## src/rtl/main_mem_arbiter_pkg.sv

```systemverilog
// Shared types and global widths for the main-memory arbiter and its streak/grant helper.
package main_mem_arbiter_pkg;

  localparam int unsigned GLB_ADDR_WIDTH         = 32;
  localparam int unsigned GLB_WORD_WIDTH         = 32;
  localparam int unsigned ICACHE_DATA_BLOCK_SIZE = 128;
  localparam int unsigned MEM_SIZE_WIDTH         = 3;
  localparam int unsigned DEF_MAX_LSU_STREAK     = 4;

  typedef enum logic {
    OWN_IFU = 1'b0,
    OWN_LSU = 1'b1
  } mem_owner_t;

  typedef enum logic [1:0] {
    ARB_IDLE = 2'd0,
    ARB_REQ  = 2'd1,
    ARB_RESP = 2'd2
  } mem_arb_state_t;

  // Transaction attributes latched alongside address/data at grant time.
  typedef struct packed {
    mem_owner_t                owner;
    logic                      wr;
    logic [MEM_SIZE_WIDTH-1:0] size;
  } mem_req_meta_t;

endpackage

```

## src/rtl/mem_arb_streak.sv

```systemverilog
// Grant pick between IFU and LSU plus the saturating count of LSU grants taken while the IFU waits.
module mem_arb_streak #(
  parameter int unsigned MAX_LSU_STREAK = 4
) (
  input  logic clk,
  input  logic rst_aH,
  input  logic arb_idle_i,
  input  logic ifu_valid_i,
  input  logic ifu_flush_i,
  input  logic lsu_valid_i,
  output logic ifu_grant_c,
  output logic lsu_grant_c
);

  localparam int unsigned CNT_W = (MAX_LSU_STREAK < 1) ? 1 : $clog2(MAX_LSU_STREAK + 1);

  logic [CNT_W-1:0] cnt_q, cnt_d;
  logic             streak_full;

  assign streak_full = (cnt_q == CNT_W'(MAX_LSU_STREAK));

  // A flushing IFU is never eligible, so the LSU may still take the slot that cycle.
  always_comb begin
    ifu_grant_c = 1'b0;
    lsu_grant_c = 1'b0;
    if (arb_idle_i) begin
      if (ifu_valid_i && !ifu_flush_i && (!lsu_valid_i || streak_full)) begin
        ifu_grant_c = 1'b1;
      end else if (lsu_valid_i) begin
        lsu_grant_c = 1'b1;
      end
    end
  end

  always_comb begin
    cnt_d = cnt_q;
    if (!ifu_valid_i || ifu_grant_c) begin
      cnt_d = '0;
    end else if (lsu_grant_c && !streak_full) begin
      cnt_d = cnt_q + CNT_W'(1);
    end
  end

  always_ff @(posedge clk) begin
    if (rst_aH) begin
      cnt_q <= '0;
    end else begin
      cnt_q <= cnt_d;
    end
  end

endmodule

```

## src/rtl/main_mem_arbiter.sv

```systemverilog
// Shares the single main-memory port between IFU block fills and LSU loads/stores,
// one transaction outstanding, responses routed back to the issuing requester.
module main_mem_arbiter
  import main_mem_arbiter_pkg::*;
#(
  parameter int unsigned ADDR_WIDTH     = GLB_ADDR_WIDTH,
  parameter int unsigned WORD_WIDTH     = GLB_WORD_WIDTH,
  parameter int unsigned BLOCK_WIDTH    = ICACHE_DATA_BLOCK_SIZE,
  parameter int unsigned MAX_LSU_STREAK = DEF_MAX_LSU_STREAK
) (
  input  logic                   clk,
  input  logic                   rst_aH,

  input  logic                   ifu_req_valid,
  output logic                   ifu_req_ready,
  input  logic [ADDR_WIDTH-1:0]  ifu_req_addr,
  input  logic                   ifu_flush,
  output logic                   ifu_resp_valid,
  output logic [ADDR_WIDTH-1:0]  ifu_resp_addr,
  output logic [BLOCK_WIDTH-1:0] ifu_resp_data,

  input  logic                   lsu_req_valid,
  output logic                   lsu_req_ready,
  input  logic                   lsu_req_wr,
  input  logic [ADDR_WIDTH-1:0]  lsu_req_addr,
  input  logic [2:0]             lsu_req_size,
  input  logic [WORD_WIDTH-1:0]  lsu_req_data,
  output logic                   lsu_resp_valid,
  output logic [ADDR_WIDTH-1:0]  lsu_resp_addr,
  output logic [BLOCK_WIDTH-1:0] lsu_resp_data,

  output logic                   mem_req_valid,
  input  logic                   mem_req_ready,
  output logic                   mem_req_wr,
  output logic [ADDR_WIDTH-1:0]  mem_req_addr,
  output logic [2:0]             mem_req_size,
  output logic [WORD_WIDTH-1:0]  mem_req_data,
  input  logic                   mem_resp_valid,
  input  logic [BLOCK_WIDTH-1:0] mem_resp_data,

  output logic                   busy
);

  mem_arb_state_t         state_q, state_d;
  mem_req_meta_t          meta_q, meta_d;
  logic [ADDR_WIDTH-1:0]  addr_q, addr_d;
  logic [WORD_WIDTH-1:0]  wdata_q, wdata_d;
  logic                   squash_q, squash_d;
  logic                   ifu_rv_q, ifu_rv_d;
  logic [ADDR_WIDTH-1:0]  ifu_ra_q, ifu_ra_d;
  logic [BLOCK_WIDTH-1:0] ifu_rd_q, ifu_rd_d;
  logic                   lsu_rv_q, lsu_rv_d;
  logic [ADDR_WIDTH-1:0]  lsu_ra_q, lsu_ra_d;
  logic [BLOCK_WIDTH-1:0] lsu_rd_q, lsu_rd_d;
  logic                   ifu_grant, lsu_grant;
  logic                   ifu_flush_hit;

  mem_arb_streak #(
    .MAX_LSU_STREAK (MAX_LSU_STREAK)
  ) u_streak (
    .clk         (clk),
    .rst_aH      (rst_aH),
    .arb_idle_i  (state_q == ARB_IDLE),
    .ifu_valid_i (ifu_req_valid),
    .ifu_flush_i (ifu_flush),
    .lsu_valid_i (lsu_req_valid),
    .ifu_grant_c (ifu_grant),
    .lsu_grant_c (lsu_grant)
  );

  assign ifu_flush_hit = ifu_flush && (meta_q.owner == OWN_IFU);

  always_comb begin
    state_d  = state_q;
    meta_d   = meta_q;
    addr_d   = addr_q;
    wdata_d  = wdata_q;
    squash_d = squash_q;
    ifu_rv_d = 1'b0;
    ifu_ra_d = ifu_ra_q;
    ifu_rd_d = ifu_rd_q;
    lsu_rv_d = 1'b0;
    lsu_ra_d = lsu_ra_q;
    lsu_rd_d = lsu_rd_q;

    unique case (state_q)
      ARB_IDLE: begin
        if (lsu_grant) begin
          meta_d  = '{owner: OWN_LSU, wr: lsu_req_wr, size: lsu_req_size};
          addr_d  = lsu_req_addr;
          wdata_d = lsu_req_data;
          state_d = ARB_REQ;
        end else if (ifu_grant) begin
          meta_d  = '{owner: OWN_IFU, wr: 1'b0, size: '0};
          addr_d  = ifu_req_addr;
          wdata_d = '0;
          state_d = ARB_REQ;
        end
      end
      ARB_REQ: begin
        if (ifu_flush_hit) squash_d = 1'b1;
        if (mem_req_ready) state_d = meta_q.wr ? ARB_IDLE : ARB_RESP;
      end
      ARB_RESP: begin
        if (ifu_flush_hit) squash_d = 1'b1;
        // A flush landing with the response itself still squashes the fill.
        if (mem_resp_valid) begin
          state_d = ARB_IDLE;
          if (meta_q.owner == OWN_LSU) begin
            lsu_rv_d = 1'b1;
            lsu_ra_d = addr_q;
            lsu_rd_d = mem_resp_data;
          end else if (!squash_d) begin
            ifu_rv_d = 1'b1;
            ifu_ra_d = addr_q;
            ifu_rd_d = mem_resp_data;
          end
        end
      end
      default: state_d = ARB_IDLE;
    endcase

    if (state_d == ARB_IDLE) squash_d = 1'b0;
  end

  always_ff @(posedge clk) begin
    if (rst_aH) begin
      state_q  <= ARB_IDLE;
      meta_q   <= '0;
      addr_q   <= '0;
      wdata_q  <= '0;
      squash_q <= 1'b0;
      ifu_rv_q <= 1'b0;
      ifu_ra_q <= '0;
      ifu_rd_q <= '0;
      lsu_rv_q <= 1'b0;
      lsu_ra_q <= '0;
      lsu_rd_q <= '0;
    end else begin
      state_q  <= state_d;
      meta_q   <= meta_d;
      addr_q   <= addr_d;
      wdata_q  <= wdata_d;
      squash_q <= squash_d;
      ifu_rv_q <= ifu_rv_d;
      ifu_ra_q <= ifu_ra_d;
      ifu_rd_q <= ifu_rd_d;
      lsu_rv_q <= lsu_rv_d;
      lsu_ra_q <= lsu_ra_d;
      lsu_rd_q <= lsu_rd_d;
    end
  end

  assign ifu_req_ready  = ifu_grant;
  assign lsu_req_ready  = lsu_grant;
  assign busy           = (state_q != ARB_IDLE);
  assign mem_req_valid  = (state_q == ARB_REQ);
  assign mem_req_wr     = meta_q.wr;
  assign mem_req_size   = meta_q.size;
  assign mem_req_addr   = addr_q;
  assign mem_req_data   = wdata_q;
  assign ifu_resp_valid = ifu_rv_q;
  assign ifu_resp_addr  = ifu_ra_q;
  assign ifu_resp_data  = ifu_rd_q;
  assign lsu_resp_valid = lsu_rv_q;
  assign lsu_resp_addr  = lsu_ra_q;
  assign lsu_resp_data  = lsu_rd_q;

endmodule

```

## config.mk

```make
export PLATFORM = asap7
export DESIGN_NAME = main_mem_arbiter
export DESIGN_NICKNAME = d
export VERILOG_FILES = /design/src/rtl/main_mem_arbiter_pkg.sv /design/src/rtl/mem_arb_streak.sv /design/src/rtl/main_mem_arbiter.sv
export SDC_FILE = /design/constraint.sdc
export NUM_CORES = 1
export LEC_CHECK = 0
export BUFFER_PORTS_ARGS = -buffer_cell BUFx4_ASAP7_75t_R
export CORE_ASPECT_RATIO = 0.5
export CORE_MARGIN = 2
export CORE_UTILIZATION = 45
export CORNER = BC
export CTS_BUF_LIST = BUFx2_ASAP7_75t_R
export DETAILED_ROUTE_END_ITERATION = 16
export PLACE_DENSITY = 0.85
export REMOVE_ABC_BUFFERS = 1
export SETUP_SLACK_MARGIN = 30.0
export SKIP_CTS_REPAIR_TIMING = 1
export SLEW_MARGIN = 25
export SYNTH_ARGS = -nofsm -noshare
export SYNTH_HDL_FRONTEND = slang
export SYNTH_SLANG_ARGS = --single-unit
```

## constraint.sdc

```tcl
# times in ps, capacitances in fF
create_clock -name clk -period 230 [get_ports clk]
set_clock_uncertainty 15 [all_clocks]
set_input_delay 11.5 -clock clk [delete_from_list [all_inputs] [get_ports clk]]
set_output_delay 11.5 -clock clk [all_outputs]
set_load 0.5 [all_outputs]
```

## Yosys cells after proc, flatten, opt, wreduce, memory -nomap -nowiden

Cells that the tools add are included.

| storage, ports and cells | value |
|---|---|
| logic and storage cells | 66 |
| input port bits | 235 |
| RAM bits | 0 |
| bits in latches | 0 |
| memories kept | 0 |
| bits in read-only memories | 0 |
| register bits after elaboration | 397 |

| cells by class | value |
|---|---|
| $mul | 0 |
| bitwise gates (word level) | 4 |
| add/sub/neg operators | 1 |
| reductions and logical operators | 22 |
| divide/modulo/power cells | 0 |
| mux-type cells | 22 |
| equal/unequal tests | 3 |
| shift operators | 0 |
| order comparisons | 0 |

Operators with widths:

| kind | count |
|---|---|
| 32-bit two-way mux | 4 |
| 2-bit two-way mux | 5 |
| 5-bit two-way mux | 2 |
| 1-bit two-way mux | 9 |
| 2-bit case mux with 3 select lines | 1 |
| 2-bit nonzero test | 3 |
| 1-bit logical AND | 4 |
| 1-bit zero test | 4 |
| 2-bit zero test | 2 |
| 1-bit NOT | 4 |
| 4-bit AND reduction | 1 |
| 2-bit OR reduction | 2 |
| 4-bit OR reduction | 1 |
| 3-bit by 1-bit adder with 3-bit output (second input constant) | 1 |
| 3-bit equality test (second input constant) | 1 |
| 3-bit AND reduction | 1 |
| 3-bit OR reduction | 1 |
| 2-bit by 1-bit equality test with 1-bit output (second input constant) | 1 |
| 2-bit equality test (second input constant) | 1 |
| 1-bit logical OR | 2 |
| 1-bit case mux with 2 select lines | 1 |
| 2-bit AND reduction | 1 |

## Longest topological paths before layout

Gate-level depths: netlist of the first run.

| logic depth | value |
|---|---|
| word-level depth | 10 |
| depth in mapped cells | 7 |
| mapped depth without buffers | 5 |

## Cells and area by module

Synthesis of the first run repeated with hierarchy kept, for this count alone.

| unflattened totals | value |
|---|---|
| cells, all modules | 1,827 |
| area total of the unflattened synthesis | 235.904 um^2 |

By module, submodules not included:

| module | area an instance (um^2) | sequential area each (um^2) | cells an instance | instances |
|---|---|---|---|---|
| main_mem_arbiter | 232.697 | 114.890 | 1,798 | 1 |
| mem_arb_streak | 3.208 | 0.875 | 29 | 1 |

## Least setup slack after synthesis of the first run

No wires, ideal clock.

| timing | value |
|---|---|
| path type | register to register |
| from | register state_q[0] |
| to | register lsu_ra_q[24], in the netlist lsu_resp_addr[24] |
| slack | 28.2 ps |
| period minus slack after synthesis | 201.8 ps |
| setup time | 15.2 ps |
| data arrival time | 171.6 ps |
| required time | 199.8 ps |
| cell stages (with the launch flop) | 7 |
| cell sequence | DFFHQNx1 INVx1 OR4x1 BUFx3 BUFx2 NAND2x1 OA211x2 |

| between the ends | value |
|---|---|
| longest elaborated chain between the ends | 2 |

Ends and longest elaborated chain:

| item | RTL line | source |
|---|---|---|
| from (decl) | main_mem_arbiter.sv:44 | `mem_arb_state_t state_q, state_d;` |
| from (signal assigned) | main_mem_arbiter.sv:140 | `state_q <= state_d;` |
| 2-bit equality test | main_mem_arbiter.sv:86 | `unique case (state_q)` |
| 3-bit AND reduction (no source line) | -- |  |
| to (signal assigned) | main_mem_arbiter.sv:149 | `lsu_ra_q <= lsu_ra_d;` |
| to (decl) | main_mem_arbiter.sv:53 | `logic [ADDR_WIDTH-1:0] lsu_ra_q, lsu_ra_d;` |

No other way between the ends.
A chain may end at the register's enable or synchronous reset.

## Worst setup path in the final report of the first run

| timing | value |
|---|---|
| from | register state_q[0] |
| to | register ifu_rd_q[103], in the netlist ifu_resp_data[103] |

| between the ends | value |
|---|---|
| longest elaborated chain between the ends | 2 |

Ends and longest elaborated chain:

| item | RTL line | source |
|---|---|---|
| 2-bit equality test | main_mem_arbiter.sv:86 |  |
| 4-bit AND reduction (no source line) | -- |  |
| to (signal assigned) | main_mem_arbiter.sv:147 | `ifu_rd_q <= ifu_rd_d;` |
| to (decl) | main_mem_arbiter.sv:51 | `logic [BLOCK_WIDTH-1:0] ifu_rd_q, ifu_rd_d;` |

No other way between the ends.

==> out/results.ini, run 1 <==
[power_and_ir_drop]
ir_worst_vdd_mv = 9.27
total_power_uw = 5270
leakage_uw = 0.301
powerDensity_nw_per_um2 = 13900

[detailed_routing]
drc = 0
detail-route-antenna-nets = 0
dr_wl_m3_mm = 4.92
m2_length_mm = 2.49
first_iter_violations = 577
wl_per_cell_um = 2.96
vias = 24100
dr.pass1.iters = 4
wl_mm = 9.90
route.m4.wl_mm = 1.21
viasPerCell = 7.21

[outcome]
violations = negative hold slack, negative setup slack
status = complete, but fails checks

[critical_path]
crit_top_cell = BUFx12f
r2r-end = ifu_resp_data[103]$_SDFFE_PP0P_
crit_buf_inv = 5
start_kind = flop
slowest_delay_ps = 50
cp.required_ps = 291
slowest_stage = OR5x2
cpLargestDelayFamily = buffers and inverters
arrival_ps = 300
r2r_slack_ps = -9
rr_startpoint = state_q[0]$_SDFF_PP0_
critPathCaptureType = flop
critical_path.max_fanout = 8
crit_start = state_q[0]$_SDFF_PP0_
worstPathCellList = BUFx3 -> INVx3 -> OR5x2 -> BUFx6f -> BUFx12f -> BUFx12f -> OR2x2 -> OA211x2
setup.worst_path.class = reg -> reg
worstRegToRegCells = 8

[flow_run]
maxCapViolations = 0

[timing]
rsz0062_at_grt = yes
layout_setup_ws_ps = -9.06
finalSetupViolCount = 104
hold_viol_final = 182
max_freq_mhz = 4180
hold_ws_ps = -41.2
worstMarginPinSlew_ps = 144
fin_crit_sh = 1.04
fin_crit_ps = 239
maxSlewViolCount = 0
slew_headroom = 0.548

[finish]
area_growth_pct = 55.0
fin_util = 0.711
drive_gt1_frac = 0.656
multi_input_area_um2 = 98.3
n_antenna_cell = 0
final_cell_mix = 651 x BUFx2, 629 x BUFx4, 435 x INVx1
final_nets = 3395
regArea_um2 = 116
fill_cells = 2053
layout_commonest_cell = BUFx2
design_area_um2 = 379

[cts]
clock-sinks = 397
clk_path_buf_depth = 3
root_buffer = BUFx2
cts_buffers = 66
clock_latency_ps = 77
clkTransAtPathRegs_ps = 20
htree_levels = 3
tritoncts = built

[logic_synthesis]
synth_area_per_cell_um2 = 0.128
synth-compound-area-share = 0.246
synthCells = 1907
ys_ff_latch = 397
yosysWarnings = 1
synth-simple-area-share = 0.148
synth_fa_ha_area_frac = 0
syn_area_um2 = 244
synthXorXnorAreaFrac = 0.000657
synth_comb_area_leader = compound AO/OA/AOI/OAI gates
synth_cell_types = 27
ys_seq_area_frac = 0.474

[min_path]
whs_path_depth = 4
holdPathEnd = mem_req_addr[7]$_SDFFE_PP0P_
hold_path.class = in -> reg
hp-start = lsu_req_addr[7]

[floorplanning]
coreArea_um2 = 533
rows = 60
initial_core_util = 0.458
fp.dieW_um = 36.9
die-area_um2 = 756
die_y_um = 20.5
io_pins = 629

[place]
io_buffers = 628
placed_area_um2 = 308
dp_hpwl_mm = 6.01
routabilityCongestion = 0.603

[global_route]
grt_max_degree = 96
grt_pass1_wl_mm = 10.9
overflow = 0
grt_use_total = 0.118
grt_pass1_vias = 18100

[worst max-delay path by stage]
stage / endpoint / slack [ps] / cells after the start
floorplan: u_streak.cnt_q[0]$_SDFFE_PP0P_ / -318 / 3
global placement: ifu_resp_data[72]$_SDFFE_PP0P_ / 16 / 6
detailed placement: ifu_resp_data[19]$_SDFFE_PP0P_ / 15 / 5
CTS: ifu_req_ready / -45 / 6
global route: ifu_req_ready / -22 / 6
finish: ifu_resp_data[103]$_SDFFE_PP0P_ / -9 / 8
[area by class of cell]
cell class	instances	share of cell area
Clock buffer	92	0.0177
Clock inverter	13	0.00200
Inverter	439	0.0510
Multi-Input combinational cell	914	0.260
Sequential cell	397	0.306
Tap cell	151	0.0116
Timing Repair Buffer	1342	0.352
[stage by stage]
stage	setup WS, ps	setup TNS (ps)	hold WS (ps)	std cells
floorplan	-318	-106630	-8.77	1749
detailed placement	14.7	0	19.1	2585
global route	-22.2	-999	-51.4	3348
global placement	16.2	0	18.6	2585
CTS	-45.3	-95.2	-69.0	2690
finish	-9.06	-352	-41.2	3348
[where the power goes]
group	leakage, µW	internal, µW	switching (µW)
Combinational	0.232	589	401
Sequential	0.0653	2690	52.0
Clock	0.00443	537	999
[registers in the layout, summed over array words and instances, names as in the netlist, 2 cells and up]
| signal | cells |
|---|---|
| lsu_resp_addr | 32 |
| lsu_resp_data | 128 |
| ifu_resp_data | 128 |
| ifu_resp_addr | 32 |
| mem_req_data | 32 |
| state_q | 2 |
| mem_req_size | 3 |
| mem_req_addr | 32 |
| u_streak.cnt_q | 3 |
[synthesized netlist by cell type (all sizes together)]
cell type | instances | share of area
AND2 | 9 | 0.0032
AND3 | 3 | 0.0011
AND5 | 2 | 0.00096
AO21 | 39 | 0.014
AO22 | 1 | 0.00054
AO32 | 1 | 0.00048
AOI21 | 37 | 0.018
AOI221 | 32 | 0.027
BUF | 158 | 0.052
DFFHQN | 397 | 0.47
INV | 439 | 0.079
NAND2 | 98 | 0.035
NAND3 | 1 | 0.00066
NOR2 | 3 | 0.0011
OA21 | 1 | 0.00042
OA211 | 355 | 0.17
OA221 | 1 | 0.00096
OA31 | 1 | 0.00090
OAI21 | 32 | 0.015
OR2 | 256 | 0.092
OR3 | 38 | 0.014
OR4 | 1 | 0.00042
OR5 | 1 | 0.00048
XNOR2 | 1 | 0.00066
[worst reg2reg max path, stage delays in order, from the launching register on]
cell	delay, ps
DFFHQNx1	42
BUFx3	17
INVx3	6
OR5x2	50
BUFx6f	23
BUFx12f	15
BUFx12f	29
OR2x2	17
OA211x2	26
[metal layers]
layer | vias to the layer above | global-route usage | part of all wire
M2 | 12300 | 0.200 | 0.25
M3 | 2285 | 0.236 | 0.50
M7 | - | 0 | 0.0020
M4 | 864 | 0.0459 | 0.12
M5 | 16 | 0.106 | 0.13
M6 | 10 | 0 | 0.00091
M1 | 8644 | - | -
[cell families after synthesis]
group                     after synthesis
xor gates and xnor gates                1
AOI/OAI and AO/OA                     500
and+or+nand+nor                       412
DFF                                   397
buffers and inverters                 597
Power figures use the tool's default switching activity.
==> run 2, diff against run 1 <==
--- a/config.mk
+++ b/config.mk
@@ -12,7 +12,7 @@
 export CORNER = BC
 export CTS_BUF_LIST = BUFx2_ASAP7_75t_R
 export DETAILED_ROUTE_END_ITERATION = 16
-export PLACE_DENSITY = 0.85
+export PLACE_DENSITY = 0.73
 export REMOVE_ABC_BUFFERS = 1
 export SETUP_SLACK_MARGIN = 30.0
 export SKIP_CTS_REPAIR_TIMING = 1
==> run 2 against run 1 <==
Net effect:
- the run still ends with negative hold slack, negative setup slack unresolved
- worst setup slack gained 1.8 ps
- sequential share of layout area grew 1.6 points
- clock-buffer cell count is 9 higher
- global-route usage hardly changed
- core utilization fell by 3.5 points
- register-to-register slack better by 2 ps
- die area stayed put
- flip-flop and latch count is the same
- critical path depth decreased by 2
- clock power hardly changed
==> out/results.ini, run 2 (synthesis results as in run 1) <==
[outcome]
status = complete, but fails checks
violations = negative hold slack, negative setup slack

[critical_path]
start_kind = flop
setup.worst_path.class = reg -> reg
cp.required_ps = 280  ; -11 ps
arrival_ps = 287  ; -13 ps
critical_path.max_fanout = 67  ; +59
critPathCaptureType = flop

[floorplanning]
rows = 60  ; unchanged
die_y_um = 20.5  ; unchanged
io_pins = 629  ; unchanged
die-area_um2 = 756  ; unchanged
initial_core_util = 0.458  ; unchanged
coreArea_um2 = 533  ; unchanged
fp.dieW_um = 36.9  ; unchanged

[finish]
design_area_um2 = 360  ; -4.9%
final_cell_mix = 645 x BUFx2, 628 x BUFx4, 436 x INVx1
drive_gt1_frac = 0.643  ; -0.0122
layout_commonest_cell = BUFx2
final_nets = 3307  ; -2.6%
n_antenna_cell = 0  ; unchanged
area_growth_pct = 47.4
fin_util = 0.676  ; -0.0350

[power_and_ir_drop]
ir_worst_vdd_mv = 7.72  ; -17%
p_int_uw = 3810  ; about the same
powerDensity_nw_per_um2 = 14400  ; +3.7%
leakage_uw = 0.262  ; -13%
total_power_uw = 5190  ; -1.4%
switchingPower_uw = 1380  ; -5.1%
sequentialPowerShare = 0.527  ; +0.007
p_comb_frac = 0.177  ; -0.011
sw_frac_of_total = 0.265  ; -0.0103
p_clk_frac = 0.296  ; +0.004

[timing]
finalSetupViolCount = 34  ; -67%
fin_crit_ps = 237  ; -1.76 ps
max_freq_mhz = 4210  ; +0.74%
hold_ws_ps = -41.7  ; -0.525 ps
maxSlewViolCount = 0  ; unchanged
hold_viol_final = 224  ; +23%
fin_crit_sh = 1.03  ; -0.00764
layout_setup_ws_ps = -7.30  ; +1.76 ps
worstMarginPinSlew_ps = 186  ; +41.3 ps
rsz0062_at_grt = yes
fin_setup_tns_ps = -113  ; +240 ps
slew_headroom = 0.420  ; -0.129

[place]
dp_hpwl_mm = 5.89  ; -2.1%
io_buffers = 628  ; unchanged
placed_area_um2 = 309  ; about the same
routabilityCongestion = 0.589  ; -2.2%

[cts]
clock-sinks = 397  ; unchanged
cts_buffers = 66  ; unchanged
htree_levels = 3  ; unchanged
tritoncts = built
clk_path_buf_depth = 3  ; unchanged
clkTransAtPathRegs_ps = 21  ; about the same
root_buffer = BUFx2
clock_latency_ps = 77  ; about the same

[detailed_routing]
detail-route-antenna-nets = 0  ; unchanged
dr.pass1.iters = 4  ; unchanged
viasPerCell = 6.83  ; -5.2%
wl_per_cell_um = 2.60  ; -12%
drc = 0  ; unchanged
vias = 22300  ; -7.7%
first_iter_violations = 423  ; -27%
wl_mm = 8.48  ; -14%

[global_route]
grt_pass1_vias = 17600  ; -2.9%
grt_max_degree = 70  ; -27%
grt_pass1_wl_mm = 10.9  ; -0.71%
grt_use_total = 0.118  ; -0.000382
overflow = 0  ; unchanged

[min_path]
hold_path.class = in -> reg

[flow_run]
maxCapViolations = 0  ; unchanged

[run 2: changes by cell type in the layout (fill, tap and decap cells not counted), moves of 6 or more]
cell and change:
BUFx16f -9, INVx2 -8, BUFx2 -6, BUFx6f -26, NAND2x1 +9, NAND2x2 -9, BUFx12f -39, BUFx3 +7
[run 2: layer usage]
metal | GRT usage | wire length [µm]
M2 | 0.206 | 2330
M3 | 0.238 | 4310
M4 | 0.0409 | 777
M5 | 0.0998 | 1060
M6 | 0 | 0
M7 | 0 | 4
[run 2: power groups by stage]
| stage | sequential (µW) | clock (µW) | combinational [µW] |
|---|---|---|---|
| global route | 2740 | 1630 | 949 |
| detailed placement | 2840 | 0 | 684 |
| global placement | 2840 | 0 | 683 |
| CTS | 2740 | 1530 | 686 |
| floorplan | 2830 | 0 | 339 |
| finish | 2740 | 1540 | 916 |
[run 2: path summary, 6_finish.rpt]
check | depth (start not counted) | startpoint | slack, ps | endpoint
max reg2reg | 6 | state_q[1]$_SDFF_PP0_ | -7 | lsu_resp_data[105]$_SDFFE_PP0P_
min reg2reg | 1 | mem_req_addr[31]$_SDFFE_PP0P_ | 28 | mem_req_addr[31]$_SDFFE_PP0P_
min | 4 | lsu_req_addr[23] | -42 | mem_req_addr[23]$_SDFFE_PP0P_
max | 6 | state_q[1]$_SDFF_PP0_ | -7 | lsu_resp_data[105]$_SDFFE_PP0P_
[run 2: area by class of cell]
type | count | area, µm²
clock buffer | 101 | 7.36
inverter | 439 | 19.3
clock inverter | 5 | 0.292
fill | 2533 | 173
multi-input combinational | 913 | 97.6
tap | 151 | 4.40
timing repair buffer | 1255 | 115
sequential | 397 | 116
[run 2: worst max-delay path, stage by stage, from the launching register on]
cell,delay (ps)
DFFHQNx2,48
BUFx3,19
INVx1,9
AND2x2,18
AND3x4,24
BUFx24,22
OA211x2,35
[run 2: metrics by stage]
stage	setup WS, ps	instances
after floorplan	-318	1749
after global placement	14.4	2588
after detailed placement	14.0	2588
after CTS	-45.8	2694
after global routing	-18.5	3261
final	-7.30	3261
